### config.mk
export PLATFORM = asap7
export DESIGN_NAME = phase_to_pwm
export DESIGN_NICKNAME = d
export VERILOG_FILES = /design/src/rtl/phase_to_pwm.sv
export SDC_FILE = /design/constraint.sdc
export NUM_CORES = 1
export LEC_CHECK = 0
export BUFFER_PORTS_ARGS = -buffer_cell BUFx2_ASAP7_75t_R
export CELL_PAD_IN_SITES_DETAIL_PLACEMENT = 1
export CELL_PAD_IN_SITES_GLOBAL_PLACEMENT = 1
export CORE_UTILIZATION = 25
export CORNER = BC
export DETAILED_ROUTE_END_ITERATION = 12
export HOLD_SLACK_MARGIN = 6.0
export PLACE_DENSITY = 0.53
export SKIP_LAST_GASP = 1
export SLEW_MARGIN = 10
export SYNTH_ARGS = -nofsm -noshare
export SYNTH_HDL_FRONTEND = slang
export SYNTH_SLANG_ARGS = --single-unit
### constraint.sdc
# times in ps, capacitances in fF
create_clock -name i_clk -period 430 [get_ports i_clk]
set_clock_uncertainty 15 [all_clocks]
set_input_delay 86 -clock i_clk [delete_from_list [all_inputs] [get_ports i_clk]]
set_output_delay 86 -clock i_clk [all_outputs]
set_load 5 [all_outputs]
### src/rtl/phase_to_pwm.sv
// Phase-to-PWM stage: maps accumulator phase to a waveform sample and
// modulates it onto a single-bit PWM output with frame-aligned duty updates.
module phase_to_pwm #(
    parameter int PWM_BITS = 8
) (
    input  logic                i_clk,
    input  logic                i_reset,
    input  logic [31:0]         i_phase,
    input  logic [1:0]          i_wave_sel,
    input  logic                i_enable,
    output logic [PWM_BITS-1:0] o_sample,
    output logic                o_pwm,
    output logic                o_cycle
);

    localparam int N = PWM_BITS;
    localparam logic [N-1:0] CNT_ONE = N'(1);
    localparam logic [N-1:0] CNT_MAX = '1;
    localparam logic [N-1:0] MID     = {1'b1, {(N-1){1'b0}}};

    typedef enum logic {
        IDLE = 1'b0,
        RUN  = 1'b1
    } state_t;

    state_t       state_q;
    logic [N-1:0] sample_q, sample_d;
    logic [N-1:0] count_q;
    logic [N-1:0] duty_q;

    logic [N-1:0] saw;
    logic [N-1:0] tri_half;
    logic         unused_phase;

    assign saw          = i_phase[31 -: N];
    assign tri_half     = i_phase[30 -: N];
    assign unused_phase = ^i_phase[30-N:0];

    always_comb begin
        sample_d = '0;
        unique case (i_wave_sel)
            2'b00: sample_d = saw;
            2'b01: sample_d = {N{i_phase[31]}};
            2'b10: sample_d = i_phase[31] ? ~tri_half : tri_half;
            2'b11: sample_d = MID;
            default: sample_d = '0;
        endcase
    end

    always_ff @(posedge i_clk or posedge i_reset) begin
        if (i_reset) begin
            sample_q <= '0;
        end else begin
            sample_q <= sample_d;
        end
    end

    // Frames always run to completion; enable is only honoured at the wrap.
    always_ff @(posedge i_clk or posedge i_reset) begin
        if (i_reset) begin
            state_q <= IDLE;
            count_q <= '0;
            duty_q  <= '0;
        end else begin
            unique case (state_q)
                IDLE: begin
                    count_q <= '0;
                    if (i_enable) begin
                        state_q <= RUN;
                        duty_q  <= sample_q;
                    end
                end
                RUN: begin
                    count_q <= count_q + CNT_ONE;
                    if (count_q == CNT_MAX) begin
                        if (i_enable) begin
                            duty_q <= sample_q;
                        end else begin
                            state_q <= IDLE;
                        end
                    end
                end
                default: begin
                    state_q <= IDLE;
                    count_q <= '0;
                end
            endcase
        end
    end

    assign o_sample = sample_q;
    assign o_pwm    = (state_q == RUN) && (count_q < duty_q);
    assign o_cycle  = (state_q == RUN) && (count_q == '0);

endmodule

# Word level (Yosys, flattened, before mapping)
# Cells that the tools add are included.
# word_totals
ff_bits	25
elab_cells	26
output_inout_bits	10
# op_classes
magnitude_cmp	1
n_eq_ne	5
n_bitwise	2
reduce_logical	4
muxes	9
n_addsub	1
# ops
op	count
8-bit case mux with 2 select lines	2
8-bit case mux with 4 select lines	1
8-bit 2-to-1 mux	3
8-bit by 1-bit adder with 8-bit output (second input constant)	1
8-bit == test (second input constant)	1
8-bit zero test	1
8-bit < comparator	1
8-bit NOT	1
2-bit == test (second input constant)	2
2-bit by 1-bit == test with 1-bit output (second input constant)	1
1-bit logical AND	2
2-bit zero test	1
1-bit 2-to-1 mux	2
2-bit by 1-bit inequality test with 1-bit output (second input constant)	1
1-bit case mux with 2 select lines	1
1-bit NOT	1

# Depth between registers and ports, before layout
# logic_depth
depth_word	3
mapped_depth	5
ltp_nobuf	4

# Worst setup path before layout
# OpenSTA, ideal clock, no wires.
# synth_timing
path_type	reg2out
start	register count_q[7]
end	output o_pwm
stages_incl_launch_ff	5
path_slack_ps	190.5
required_ps	329.0
t_arrival_ps	138.5
cell_sequence	DFFASRHQNx1 XNOR2x2 OA221x2 AND2x2 AOI211x1
# synth_via
elab_chain_len	2
# synth_lines
element	line	text
from (decl)	28	logic [N-1:0] count_q;
from (signal assigned)	74	count_q <= count_q + CNT_ONE;
8-bit < comparator	92	assign o_pwm = (state_q == RUN) && (count_q < duty_q);
1-bit logical AND	92	
to (decl)	12	output logic o_pwm,
# No other way between the ends.

# Final worst setup path
# Ends and elaborated chain as after synthesis.

==> results_dict.tcl <==
set metrics [dict create \
    drive_gt1_share_pct 29.57 \
    hold_slack_ps 25.53 \
    grt_overflow 0 \
    p_leak_nw 12.77 \
    hold_viol_final 0 \
    fin_ws_ps 133.0 \
    hold_depth 1 \
    port_buffers 23 \
    cts_made_buffers 3 \
    nNetsFinal 224 \
    antenna_cells 0 \
    fp.dieArea_sq_um 123.4 \
    grt_pass1_vias 1339 \
    core_sq_um 80.83 \
    netlist_instances 141 \
    vias 1286 \
    cts.clk_slew.worst_paths_ps 36 \
    yosysUniqueCellTypes 29 \
    fmax_ghz 3.367 \
    drtAntennaViolNets 0 \
    synthToLayoutAreaGrowth_pct 21.86 \
    rr_worst_depth 4 \
    h-tree-depth 1 \
    critPathArrivalTime_ps 196 \
    postCtsHoldBufs 0 \
    via_per_inst 5.103 \
    insertion_delay_ps 39 \
    rows 33 \
    ios 47 \
    grt.total_usage_pct 3.658 \
    fp.dieW_microns 11.11 \
    tightest_slew_ps 148.4 \
    drv_cap 0 \
    cts_tree "done" \
    relSlewSlack_pct 53.62 \
    vdd_drop_max_mv 1.364 \
    cts.sinks 25 \
    avgSynthCellArea_sq_um 0.1471 \
    cts_setup_buffers 0 \
    pre_cts_slack_ps 177.8 \
    slew_violations 0 \
    setup_tns_ps 0 \
    die_h_microns 11.11 \
    post_cts_resized 0 \
    r2r-end "duty_q[2]" \
    place_congestion 0.5296 \
    rsz0062_at_grt "false" \
    setup_viol 0 \
    start_util_pct 25.67 \
    dr.pass1.iters 3 \
    drt_iter0_drc 28 \
    rrSetupSlack_ps 221 \
    routedWlPerCell_microns 1.357 \
    timing.rr.start "count_q[1]" \
    worstPathMaxFanout 5 \
    grt_max_degree 26 \
    worst-endpoint-required_ps 329 \
    ys_seq_elements 25 \
    synth_warnings 1 \
    drc_errors 0 \
    grt_pass1_wl_microns 582 \
    critPathCaptureType "primary output" \
    wl_microns 342 \
    period_needed_ps 297.0 \
    hp-class "reg2reg" \
    cts_root_buf "BUFx2" \
    period_share_pct 69.06 \
    synth_area_sq_um 20.75 \
    crit_type "reg2out" \
    power_density_nw_per_um2 5655 \
    min_from "duty_q[0]" \
    dpl.hpwl_microns 286.8 \
    clk_path_buf_depth 2 \
    yosysSeqAreaShare_pct 45.68 \
    holdPathEnd "duty_q[0]" \
    status "completed" \
    worstSetupStartpointType "flop" \
]
sequential cells by signal, summed over array words and instances, names as in the netlist:
register  cells
count_q       8
duty_q        8
state_q       1
o_sample      8
cells in the final DEF, fill, tap and decap left out, drive strengths merged, types with 2 or more instances in the layout:
master | Yosys | layout
INV | 22 | 23
AND2 | 5 | 5
OR4 | 2 | 2
OA21 | 2 | 2
OA211 | 2 | 2
NAND2 | 3 | 3
AO21 | 9 | 9
AND3 | 13 | 13
OR3 | 4 | 4
BUF | 6 | 26
TIEHI | 1 | 25
NOR2 | 7 | 7
AOI21 | 8 | 8
XNOR2 | 11 | 11
AO22 | 3 | 3
DFFASRHQN | 25 | 25
OAI21 | 10 | 10
worst max path at each step:
stage / startpoint / endpoint / slack, ps / cells past startpoint
after floorplan: count_q[7] / o_pwm / 191 / 4
final: count_q[7] / o_pwm / 133 / 5
after CTS: count_q[7] / o_pwm / 132 / 5
after global placement: count_q[7] / o_pwm / 178 / 5
after detailed placement: count_q[7] / o_pwm / 178 / 5
after global routing: count_q[7] / o_pwm / 126 / 5
Yosys cell counts:
master,number,area (sq um)
DFFASRHQNx1,25,9.477
INVx1,22,0.9623
AND3x1,13,1.137
OAI21x1,10,1.166
XNOR2x2,10,1.604
AO21x1,9,0.7873
AOI21x1,8,0.9331
NOR2x1,7,0.6124
BUFx2,6,0.4374
AND2x2,5,0.4374
AO22x1,3,0.3937
OR3x1,3,0.2624
NAND2x1,2,0.1750
OA211x2,2,0.2333
OA21x2,2,0.2041
AND4x2,1,0.1166
AND5x1,1,0.1166
AOI211x1,1,0.1750
NAND2x2,1,0.1458
OA221x2,1,0.2333
OA222x2,1,0.1750
OA22x2,1,0.1458
OR2x2,1,0.08748
OR3x4,1,0.1312
OR4x1,1,0.1021
OR4x2,1,0.1166
TIEHIx1,1,0.04374
XNOR2x1,1,0.1750
XOR2x2,1,0.1604
per-stage QoR:
step           utilization [%]  power [mW]  instance area [sq um]  std cells
2_1_floorplan                -     0.09738                  21.80        165
3_3_place_gp             30.88      0.1043                  24.96        248
6_report                 31.28      0.1430                  25.28        252
4_1_cts                  31.28      0.1446                  25.28        252
3_5_place_dp             30.88      0.1046                  24.96        248
5_1_grt                  31.28      0.1482                  25.28        252
per-layer routing:
layer | up-vias | track usage, % | routed length, microns
M6 | 0 | 0 | 0
M4 | 10 | 1.938 | 31
M3 | 53 | 8.041 | 177
M2 | 691 | 6.784 | 125
M1 | 532 | - | -
M7 | - | 0 | 0
M5 | 0 | 0.9215 | 8
final cells by class:
cell class	count	area (sq um)
timing repair buffer	23	1.677
clock buffer	3	0.2187
clock inverter	1	0.1021
multi-input combinational	87	9.827
sequential	25	9.477
fill	453	55.55
tap	66	1.925
tie	25	1.094
inverter	22	0.9623
power breakdown:
group / total (mW) / switching [mW] / internal [mW]
combinational: 0.0299 / 0.0177 / 0.0123
clock: 0.0410 / 0.0292 / 0.0118
sequential: 0.0720 / 0.00148 / 0.0705
cell families (layout without fill, tap and decap cells):
kind of cell	after synthesis	in the layout	share of synthesized area [%]
flip-flops	25	25	45.68
AO/OA/AOI/OAI	38	38	21.43
buffers and inverters	28	49	6.746
other	1	25	0.2108
AND/OR/NAND/NOR	37	37	16.58
XOR/XNOR	12	12	9.346
critical path: stages (launching register included):
cell and delay (ps):
DFFASRHQNx1 62, XNOR2x2 33, OA221x2 18, AND2x2 14, AOI211x1 9, BUFx2 21
(Power assumes the default switching activity.)
